$ cat config.mk
export PLATFORM = ihp-sg13g2
export DESIGN_NAME = write_ptr_ctrl
export DESIGN_NICKNAME = d
export VERILOG_FILES = /design/src/rtl/write_ptr_ctrl.sv
export SDC_FILE = /design/constraint.sdc
export NUM_CORES = 1
export LEC_CHECK = 0
export ABC_AREA = 1
export BUFFER_PORTS_ARGS = -buffer_cell sg13g2_buf_2
export CORE_AREA = 25 25 119 141
export CTS_BUF_LIST = sg13g2_buf_8
export DETAILED_ROUTE_END_ITERATION = 7
export DIE_AREA = 0 0 144 166
export PLACE_DENSITY = 0.62
export SLEW_MARGIN = 10
export SYNTH_ARGS = -nofsm -noshare
export SYNTH_HDL_FRONTEND = slang
export SYNTH_SLANG_ARGS = --single-unit
$ cat constraint.sdc
create_clock -name clk_i -period 1.8 [get_ports clk_i]
set_input_delay 0 -clock clk_i [delete_from_list [all_inputs] [get_ports clk_i]]
set_output_delay 0 -clock clk_i [all_outputs]
set_load 0.03 [all_outputs]
$ cat src/rtl/write_ptr_ctrl.sv
// Write-side pointer and full-flag logic for the async sample FIFO.
// Exports a Gray write pointer and derives full/almost-full/level from the synchronised read pointer.
module write_ptr_ctrl #(
    parameter int ADDR_SIZE = 8,
    parameter int AF_THRESH = 2**ADDR_SIZE - 4
) (
    input  logic                 clk_i,
    input  logic                 rst_i,
    input  logic                 inc_i,
    input  logic [ADDR_SIZE:0]   rd_gray_i,
    input  logic                 clr_ovf_i,
    output logic                 wr_en_o,
    output logic [ADDR_SIZE-1:0] addr_o,
    output logic [ADDR_SIZE:0]   ptr_o,
    output logic                 full_o,
    output logic                 almost_full_o,
    output logic [ADDR_SIZE:0]   level_o,
    output logic                 overflow_o
);

    localparam logic [ADDR_SIZE:0] LP_AF = (ADDR_SIZE+1)'(AF_THRESH);

    logic [ADDR_SIZE:0] r_bin;
    logic [ADDR_SIZE:0] r_gray;
    logic [ADDR_SIZE:0] r_rq1;
    logic [ADDR_SIZE:0] r_rq2;
    logic               r_full;
    logic               r_ovf;

    logic               w_accept;
    logic [ADDR_SIZE:0] w_bin_n;
    logic [ADDR_SIZE:0] w_gray_n;
    logic [ADDR_SIZE:0] w_full_tgt;
    logic [ADDR_SIZE:0] w_rq2_bin;
    logic [ADDR_SIZE:0] w_level;

    assign w_accept = inc_i & ~r_full;
    assign w_bin_n  = r_bin + {{ADDR_SIZE{1'b0}}, w_accept};
    assign w_gray_n = w_bin_n ^ (w_bin_n >> 1);

    // Full when the next write pointer is exactly one lap ahead of the synced read pointer.
    assign w_full_tgt = {~r_rq2[ADDR_SIZE:ADDR_SIZE-1], r_rq2[ADDR_SIZE-2:0]};

    always_comb begin
        w_rq2_bin = '0;
        for (int unsigned i = 0; i <= ADDR_SIZE; i++) begin
            w_rq2_bin[i] = ^(r_rq2 >> i);
        end
    end

    assign w_level = r_bin - w_rq2_bin;

    always_ff @(posedge clk_i or posedge rst_i) begin
        if (rst_i) begin
            r_bin  <= '0;
            r_gray <= '0;
            r_rq1  <= '0;
            r_rq2  <= '0;
            r_full <= 1'b0;
            r_ovf  <= 1'b0;
        end else begin
            r_bin  <= w_bin_n;
            r_gray <= w_gray_n;
            r_rq1  <= rd_gray_i;
            r_rq2  <= r_rq1;
            r_full <= (w_gray_n == w_full_tgt);
            if (inc_i & r_full) begin
                r_ovf <= 1'b1;
            end else if (clr_ovf_i) begin
                r_ovf <= 1'b0;
            end
        end
    end

    assign wr_en_o       = w_accept;
    assign addr_o        = r_bin[ADDR_SIZE-1:0];
    assign ptr_o         = r_gray;
    assign full_o        = r_full;
    assign level_o       = w_level;
    assign almost_full_o = (w_level >= LP_AF);
    assign overflow_o    = r_ovf;

endmodule

==> run_results.csv, run 1 <==
group,metric,value,unit
clock_tree,clockRootBuffer,"buf_8",
floorplanning,core,10600,um^2
job,drv_cap,0,
floorplanning,initial_core_util,32.4,%
timing,setup_slack,-0.181,ns
route,via_per_inst,4.77,
synthesis,ys_seq_area_share,52.9,%
clock_tree,path_clk_slew,0.03,ns
clock_tree,cts_sinks,37,
cells_and_area,fin_nets,377,
route,firstDrtPassIters,4,
clock_tree,numCtsBuffers,9,
placed_design,placed_area,4060,um^2
global_routing,grt.overflow.total,0,
setup_path,reg2reg_to,"full_o",
synthesis,synth_cell_type_count,19,
floorplanning,fp-row-count,30,
timing,hold_violations,0,
hold_path,holdPathEnd,"r_bin[0]",
cells_and_area,multi_input_area,1520,um^2
timing,tightest_slew,0.230,ns
timing,drv_fanout,0,
outcome,outcome,"finished with violations",
timing,setup_viol,5,
floorplanning,die_h,166,um
global_routing,grt_pass1_wl,11700,um
synthesis,synth-warning-count,1,
timing,slew_violations,0,
placed_design,gp_congestion,0.470,
clock_tree,clk_latency,0.17,ns
cells_and_area,final_util,48.9,%
placed_design,hpwlAfterDp,5060,um
pwr,irDropWorstVdd,7.07,mV
synthesis,syn_nets,215,
synthesis,avgSynthCellArea,16.9,um^2
floorplanning,fp.dieArea,23900,um^2
cells_and_area,syn2layout_area_growth,50.9,%
hold_path,min_from,"inc_i",
cells_and_area,stdcell_count,369,
synthesis,synth_area,3420,um^2
cells_and_area,final_cell_area,5170,um^2
global_routing,grt_max_degree,9,
setup_path,arrival,1.98,ns
clock_tree,clockBufferDepth,2,
global_routing,antenna_found_initial,0,
timing,tns,-0.512,ns
floorplanning,num_io_pins,43,
setup_path,rrSetupSlack,0.01,ns
floorplanning,taps,0,
synthesis,synthCells,202,
setup_path,end_kind,"primary output",
setup_path,worst_setup_path_start_kind,"flop",
clock_tree,cts_max_level,3,
global_routing,grt_pass1_vias,1832,
cells_and_area,fillers,618,
setup_path,setup.worst_path.class,"flop to primary output",
pwr,p_per_area,794,nW/um^2
outcome,violations,"negative setup slack",
route,via_count,1761,
setup_path,ff2ff_path_depth,19,
hold_path,whs_path_depth,4,
route,wl_per_cell,20.0,um
global_routing,grt.total_usage,4.42,%
timing,relSlewSlack,90.8,%
setup_path,r2r-start,"full_o",
cells_and_area,final-seq-area,1820,um^2
setup_path,required,1.80,ns
placed_design,portBuffers,42,
timing,period_needed,1.98,ns
hold_path,min_path_type,"input port to flop",
route,drc_errors,0,
clock_tree,cts_tree,"built",
floorplanning,die_w,144,um
placed_design,dp.cells,278,
route,ant_nets,0,
cells_and_area,post_route_cells_drive_above_1_share,27.9,%
synthesis,ys_ff_latch,37,
timing,min_period_over_period,110,%
cells_and_area,diodes,0,
route,routed_wl,7390,um
setup_path,critPathMaxFanout,5,
pwr,leakagePower,372,nW
timing,clock_skew,0.00254,ns
route,drt-initial-drc-count,52,
timing,rsz0062_at_grt,"yes",
timing,max_freq,505,MHz
pwr,totalPowerFinal,4.10,mW
## layer usage
layer | track usage, % | part of all wire [%] | vias to the layer above | wire, um
Metal1 | - | - | 976 | -
Metal2 | 12.5 | 62 | 736 | 4570
Metal3 | 5.53 | 35 | 49 | 2550
Metal4 | 0.602 | 3.6 | 0 | 265
Metal5 | 0 | 0 | - | 0
## synth_stat cells
library cell / instances / area [um^2]
and2_1: 1 / 9.07
nand2_1: 23 / 167
nand2_2: 19 / 207
inv_1: 29 / 158
nor3_1: 1 / 9.07
nor2b_1: 2 / 18.1
nand3b_1: 1 / 12.7
xor2_1: 12 / 174
nor3_2: 1 / 16.3
nor2_1: 18 / 131
nand4_1: 1 / 10.9
xnor2_1: 33 / 479
a21oi_1: 2 / 18.1
dfrbpq_1: 37 / 1810
nor4_1: 2 / 21.8
o21ai_1: 3 / 27.2
nand2b_1: 3 / 27.2
nand3_1: 13 / 118
inv_2: 1 / 7.26
## worst max path at each step
stage	startpoint	to	slack [ns]	depth (start not counted)
2_1_floorplan	r_rq2[8]	almost_full_o	-0.09	21
3_3_place_gp	full_o	full_o	-0.16	19
3_5_place_dp	full_o	full_o	-0.23	19
4_1_cts	r_rq2[7]	almost_full_o	-0.13	22
5_1_grt	r_rq2[7]	almost_full_o	-0.34	22
6_report	r_rq2[7]	almost_full_o	-0.18	23
## per-stage QoR
step | hold slack (ns) | setup WS (ns)
final | 0.152 | -0.181
after global routing | 0.173 | -0.340
after CTS | 0.146 | -0.132
after detailed placement | 0.0914 | -0.233
after global placement | 0.0913 | -0.165
after floorplan | 0.0322 | -0.0872
## critical path, stage by stage (launching register included)
cell,delay (ns)
dfrbpq_2,0.19
xnor2_1,0.09
buf_2,0.11
inv_2,0.05
nand2_2,0.05
nand3_1,0.11
buf_1,0.10
nand3_1,0.05
nand3_1,0.11
nand2_2,0.05
nand2_2,0.06
nand2_2,0.04
nand2_2,0.06
nand2_2,0.04
nand2_2,0.06
nand2_2,0.04
nand2_2,0.06
nand2_2,0.03
nand2_2,0.07
xnor2_1,0.13
nor3_2,0.13
nand2_2,0.07
nand2_2,0.05
buf_8,0.08
## cells in the final DEF, fill, tap and decap left out, types with 12 or more instances in the layout
cell type / Yosys / final
buf_1: 0 / 88
buf_2: 0 / 43
dfrbpq_1: 37 / 35
inv_1: 29 / 33
xnor2_1: 33 / 33
nand2_2: 19 / 26
buf_8: 0 / 17
nand2_1: 23 / 16
nand3_1: 13 / 13
xor2_1: 12 / 12
## kinds of logic (layout without fill, tap and decap cells)
kind of cell / after synthesis / in the layout / synth area share, %
AND/OR/NAND/NOR: 85 / 85 / 21.8
flip-flops: 37 / 37 / 52.9
AO/OA/AOI/OAI: 5 / 5 / 1.32
XOR/XNOR: 45 / 45 / 19.1
buffers and inverters: 30 / 197 / 4.82
## layout make-up
cell class / instances / area share [%]
inverter: 30 / 3.30
timing repair buffer: 151 / 27.3
sequential: 37 / 35.1
clock inverter: 7 / 0.737
multi-input combinational: 135 / 29.4
clock buffer: 9 / 4.11
## power breakdown
| part | switching (mW) | total, mW | internal [mW] |
|---|---|---|---|
| Sequential | 0.0748 | 1.43 | 1.36 |
| Clock | 0.219 | 0.597 | 0.378 |
| Combinational | 1.14 | 2.07 | 0.933 |
| Total | 1.43 | 4.10 | 2.67 |
## timing repair
action                                  CTS  global route
setup buffers                            59            22
pin swaps                                 7            18
hold buffers                             11             0
endpoints found under the hold margin    10             0
endpoints found under the setup margin    5            10
resized for setup                        13            27
## registers in the layout (all words and copies together) (netlist names)
signal      cells
ptr_o           8
r_rq1           9
r_rq2           9
full_o          1
r_bin           9
overflow_o      1
No activity file was read; power rests on OpenSTA's default activity.
==> run 2: changes to the inputs <==
==> constraint.sdc (replaced) <==
create_clock -name clk_i -period 1.8 [get_ports clk_i]
set_input_delay 0.09 -clock clk_i [delete_from_list [all_inputs] [get_ports clk_i]]
set_output_delay 0.09 -clock clk_i [all_outputs]
set_load 0.03 [all_outputs]
==> run_results.csv, run 2 (same netlist as run 1, synthesis figures left out) <==
group,metric,value,unit
outcome,outcome,"finished with violations",
outcome,violations,"negative setup slack",
floorplanning,taps,0,
cells_and_area,final_util,45.5,%
floorplanning,num_io_pins,43,
cells_and_area,reg_top3,"r_bin (9), r_rq1 (9), r_rq2 (9)",
setup_path,setup.worst_path.class,"flop to primary output",
setup_path,path_buf_inv,4,
pwr,totalPowerFinal,4.10,mW
floorplanning,initial_core_util,32.4,%
timing,hold-worst-slack,0.0611,ns
setup_path,reg2reg_to,"full_o",
global_routing,grt.total_usage,3.86,%
route,drc_errors,0,
route,routed_wl,6420,um
placed_design,dp_slack,-0.164,ns
job,drv_cap,0,
hold_path,holdPathEnd,"overflow_o",
pwr,leakagePower,387,nW
clock_tree,numCtsBuffers,9,
timing,period_needed,2.03,ns
cells_and_area,final_common_cell,"buf_1",
hold_path,whs_path_depth,2,
clock_tree,path_clk_slew,0.03,ns
setup_path,cpLargestDelayFamily,"simple AND/OR/NAND/NOR gates",
placed_design,hpwlAfterDp,5300,um
route,drt-initial-drc-count,50,
clock_tree,cts_sinks,37,
cells_and_area,post_route_cells_drive_above_1_share,26.0,%
route,via_count,1504,
timing,tns,-0.756,ns
placed_design,gp_congestion,0.466,
cells_and_area,fin_nets,339,
setup_path,end_kind,"primary output",
clock_tree,cts_tree,"built",
timing,drv_fanout,0,
pwr,irDropWorstVdd,6.88,mV
setup_path,arrival,1.94,ns
route,firstDrtPassIters,4,
global_routing,grt_pass1_wl,10200,um
timing,tightest_slew,0.225,ns
clock_tree,clk_latency,0.17,ns
clock_tree,clockBufferDepth,2,
timing,hold_violations,0,
route,wl_metal2,4140,um
setup_path,crit_top_cell,"nand2_2",
route,wl_per_cell,19.4,um
timing,slew_violations,0,
pwr,p_per_area,854,nW/um^2
timing,min_period_over_period,113,%
global_routing,grt.overflow.total,0,
global_routing,antenna_found_initial,0,
clock_tree,clockRootBuffer,"buf_8",
hold_path,min_from,"clr_ovf_i",
floorplanning,die_w,144,um
route,wl_metal3,2250,um
floorplanning,fp.dieArea,23900,um^2
timing,clock_skew,0.00396,ns
setup_path,critical_path.cell_chain,"xnor2_1, buf_2, inv_2, nand2_2, nand3_1, nand3_1, nand3_1, nand2_2, nand2_2, nand2_2, nand2_2, nand2_2, nand2_2, buf_1, xor2_1, nand3_1, nor3_2, nand2_2, nand2_2, buf_8",
setup_path,critPathMaxStageDelay,0.19,ns
route,ant_nets,0,
setup_path,critPathMaxFanout,4,
timing,rsz0062_at_grt,"yes",
cells_and_area,syn2layout_area_growth,40.3,%
cells_and_area,final_cell_mix,"buf_1, buf_2, inv_1",
setup_path,ff2ff_path_depth,18,
setup_path,rrSetupSlack,0.01,ns
cells_and_area,diodes,0,
floorplanning,fp-row-count,30,
timing,relSlewSlack,91.0,%
cells_and_area,fillers,653,
route,via_per_inst,4.54,
clock_tree,cts_max_level,3,
timing,max_freq,493,MHz
setup_path,r2r-start,"full_o",
hold_path,min_path_type,"input port to flop",
global_routing,grt_max_degree,9,
setup_path,required,1.71,ns
route,metal4WireLength,31,um
global_routing,grt_pass1_vias,1594,
setup_path,critPathSlowestCell,"dfrbpq_2",
floorplanning,die_h,166,um
placed_design,portBuffers,42,
setup_path,worst_setup_path_start_kind,"flop",
timing,setup_slack,-0.228,ns
timing,setup_viol,5,
floorplanning,core,10600,um^2
[run 2: cell count changes in the layout (fill, tap and decap cells not counted), moves of 3 or more]
cell,previous run,this run
nor2_1,11,17
buf_2,43,40
nor2_2,7,1
nand2_2,26,21
nand2_1,16,21
buf_1,88,57
[run 2: worst max path at each step]
stage,end,from,cells past startpoint
final,almost_full_o,r_rq2[8],20
after floorplan,almost_full_o,r_rq2[8],21
after CTS,almost_full_o,r_rq2[7],21
after detailed placement,almost_full_o,r_rq2[8],21
after global routing,almost_full_o,r_rq2[8],24
after global placement,full_o,inc_i,21
[run 2: metrics by stage]
step           instances  instance area [um^2]
6_report             331                  4800
2_1_floorplan        202                  3440
5_1_grt              331                  4800
3_3_place_gp         301                  4230
3_5_place_dp         301                  4230
4_1_cts              330                  4750
[run 2: timing repair]
action                                  in CTS  in global routing
resized for setup                           11                  9
hold endpoints to repair                     9                  0
setup buffers                                4                  3
endpoints found under the setup margin       7                  9
pin swaps                                    5                  3
hold buffers                                 9                  0
[run 2: cell type report]
class	count	area [um^2]	share of cell area, %
Sequential cell	37	1820	37.9
Multi-Input combinational cell	135	1480	30.8
Inverter	30	167	3.48
Clock inverter	7	38.1	0.793
Clock buffer	9	212	4.42
Timing Repair Buffer	113	1090	22.7
[run 2: worst reg2reg max path: cells and delay by family (launching register included)]
kind / cells / stage delay (ns)
XOR/XNOR: 2 / 0.25
buffers and inverters: 6 / 0.38
AND/OR/NAND/NOR: 10 / 0.87
flip-flops: 1 / 0.18
[run 2: layer usage]
metal / GRT usage (%) / vias to the layer above / share of wire (%)
Metal1: - / 902 / -
Metal2: 11.3 / 600 / 64
Metal3: 4.90 / 2 / 35
Metal4: 0 / 0 / 0.48
Metal5: 0 / - / 0
[run 2: power by group]
part	total (mW)	switching (mW)	internal, mW
sequential	1.43	0.0694	1.36
combinational	2.07	1.12	0.952
clock	0.604	0.225	0.378
total	4.10	1.41	2.69
==> run 3: changes to the inputs <==
--- a/config.mk
+++ b/config.mk
@@ -11,7 +11,7 @@
 export CTS_BUF_LIST = sg13g2_buf_8
 export DETAILED_ROUTE_END_ITERATION = 7
 export DIE_AREA = 0 0 144 166
-export PLACE_DENSITY = 0.62
+export PLACE_DENSITY = 0.6
 export SLEW_MARGIN = 10
 export SYNTH_ARGS = -nofsm -noshare
 export SYNTH_HDL_FRONTEND = slang
==> constraint.sdc (replaced) <==
create_clock -name clk_i -period 2.1 [get_ports clk_i]
set_input_delay 0.105 -clock clk_i [delete_from_list [all_inputs] [get_ports clk_i]]
set_output_delay 0.105 -clock clk_i [all_outputs]
set_load 0.03 [all_outputs]
==> run_results.csv, run 3 (same netlist as run 1, synthesis figures left out) <==
group,metric,value,unit
outcome,outcome,"finished with violations",
outcome,violations,"negative setup slack",
route,wl_per_cell,22.2,um
placed_design,placed_area,3890,um^2
hold_path,whs_path_depth,1,
clock_tree,path_clk_slew,0.03,ns
timing,hold_violations,0,
global_routing,gr-max-usage-layer,"Metal2",
global_routing,grt.overflow.total,0,
clock_tree,clockRootBuffer,"buf_8",
pwr,irDropWorstVdd,4.96,mV
cells_and_area,syn2layout_area_growth,27.0,%
hold_path,holdPathEnd,"r_rq1[8]",
setup_path,ff2ff_path_depth,18,
cells_and_area,final_util,41.2,%
hold_path,min_from,"rd_gray_i[8]",
timing,rsz0062_at_grt,"yes",
pwr,leakagePower,405,nW
route,ant_nets,0,
cells_and_area,fin_nets,303,
setup_path,required,2.00,ns
cells_and_area,final_cell_area,4350,um^2
floorplanning,core,10600,um^2
pwr,switchingPower,1.14,mW
global_routing,grt_pass1_wl,9730,um
cells_and_area,final_cell_mix,"buf_2, dfrbpq_1, xnor2_1",
pwr,intPower,2.04,mW
floorplanning,die_w,144,um
placed_design,portBuffers,42,
timing,hold-worst-slack,0.0220,ns
pwr,p_per_area,731,nW/um^2
timing,max_freq,469,MHz
setup_path,rrSetupSlack,0.24,ns
global_routing,use_metal2,11.0,%
clock_tree,cts_tree,"built",
timing,clock_skew,0.00337,ns
job,drv_cap,0,
setup_path,worst_setup_path_start_kind,"flop",
floorplanning,fp-row-count,30,
route,drc_errors,0,
route,drt-initial-drc-count,62,
timing,setup_viol,1,
timing,tightest_slew,0.223,ns
placed_design,hpwlAfterDp,5010,um
floorplanning,die_h,166,um
global_routing,grt_max_degree,9,
pwr,pwr-share-clk,15.8,%
timing,slew_violations,0,
global_routing,antenna_found_initial,0,
cells_and_area,fillers,700,
setup_path,arrival,2.03,ns
hold_path,min_path_type,"input port to flop",
global_routing,grt.total_usage,3.77,%
route,routed_wl,6460,um
floorplanning,num_io_pins,43,
route,firstDrtPassIters,4,
clock_tree,cts_sinks,37,
pwr,seq_power_share,39.3,%
setup_path,reg2reg_to,"full_o",
floorplanning,fp.dieArea,23900,um^2
cells_and_area,diodes,0,
timing,setup_slack,-0.0308,ns
clock_tree,numCtsBuffers,9,
global_routing,use_metal3,4.86,%
setup_path,end_kind,"primary output",
clock_tree,clockBufferDepth,2,
timing,period_needed,2.13,ns
timing,relSlewSlack,91.1,%
setup_path,critPathMaxFanout,5,
floorplanning,initial_core_util,32.4,%
setup_path,r2r-start,"full_o",
clock_tree,cts_max_level,3,
pwr,p_comb_share,44.9,%
floorplanning,taps,0,
cells_and_area,post_route_cells_drive_above_1_share,28.2,%
timing,min_period_over_period,101,%
route,via_count,1423,
pwr,p_sw_share,35.9,%
clock_tree,clk_latency,0.17,ns
setup_path,setup.worst_path.class,"flop to primary output",
timing,drv_fanout,0,
cells_and_area,reg_top3,"r_bin (9), r_rq1 (9), r_rq2 (9)",
cells_and_area,final_common_cell,"buf_2",
global_routing,grt_pass1_vias,1503,
placed_design,gp_congestion,0.462,
global_routing,grt_util_metal4,0,%
placed_design,dp_slack,0.0401,ns
clock_tree,hold_buffers,0,
route,via_per_inst,4.89,
timing,tns,-0.0308,ns
-- run 3: cell types whose count changed in the layout (fill, tap and decap cells not counted), moves of 2 or more --
cell | before | now
dlygate4sd3_1 | 9 | 0
nand2_2 | 21 | 23
inv_1 | 35 | 32
buf_1 | 57 | 32
buf_2 | 40 | 42
buf_8 | 16 | 10
nand2_1 | 21 | 19
buf_4 | 0 | 2
-- run 3: critical path: stages (launching register included) --
cell and delay (ns):
dfrbpq_2 0.20, xnor2_1 0.10, buf_2 0.13, buf_1 0.09, xnor2_1 0.11, nand2_1 0.10, nand2_1 0.07, xnor2_1 0.11
nand2_2 0.06, nand2_2 0.05, nand2_2 0.05, nand2_2 0.05, nand2_2 0.05, nand2_2 0.04, nand2_2 0.05, nand2_2 0.04
buf_1 0.08, xor2_1 0.12, inv_1 0.06, nor3_2 0.11, nand2_2 0.07, nand2_2 0.05, buf_8 0.08
-- run 3: final cells by class --
| cell class | instances | area, um^2 | area share (%) |
|---|---|---|---|
| multi-input combinational | 135 | 1470 | 33.8 |
| clock buffer | 9 | 212 | 4.88 |
| sequential | 37 | 1820 | 41.8 |
| timing repair buffer | 77 | 666 | 15.3 |
| clock inverter | 3 | 16.3 | 0.376 |
| inverter | 30 | 165 | 3.80 |
-- run 3: worst max path at each step --
stage               startpoint       endpoint  cells past startpoint  slack, ns
finish                r_rq2[7]  almost_full_o                     22      -0.03
global route          r_rq2[7]  almost_full_o                     25      -0.20
CTS                   r_rq2[4]  almost_full_o                     23      0.002
detailed placement    r_rq2[8]  almost_full_o                     22       0.04
global placement      r_rq2[8]  almost_full_o                     20       0.11
floorplan             r_rq2[7]  almost_full_o                     21       0.07
-- run 3: routing by layer --
metal   routed length (um)  part of all wire [%]  vias to the layer above
Metal4                  60                  0.93                        0
Metal5                   0                     0                        -
Metal3                2290                    36                       14
Metal2                4100                    64                      583
Metal1                   -                     -                      826
-- run 3: what timing repair did --
item | CTS | global route
setup buffers | 12 | 11
resized for setup | 6 | 4
cloned | 0 | 0
setup endpoints to repair | 3 | 5
pin swaps | 5 | 2
-- run 3: power by group through the flow --
stage	sequential (mW)	combinational [mW]	clock, mW
after floorplan	1.37	0.811	0
after global placement	1.26	1.34	0
after detailed placement	1.26	1.35	0
after CTS	1.25	1.40	0.513
after global routing	1.27	1.57	0.539
final	1.25	1.43	0.500
-- run 3: stage by stage --
stage | cells | power, mW
global route | 291 | 3.37
detailed placement | 256 | 2.60
floorplan | 202 | 2.18
finish | 291 | 3.18
CTS | 280 | 3.16
global placement | 256 | 2.59
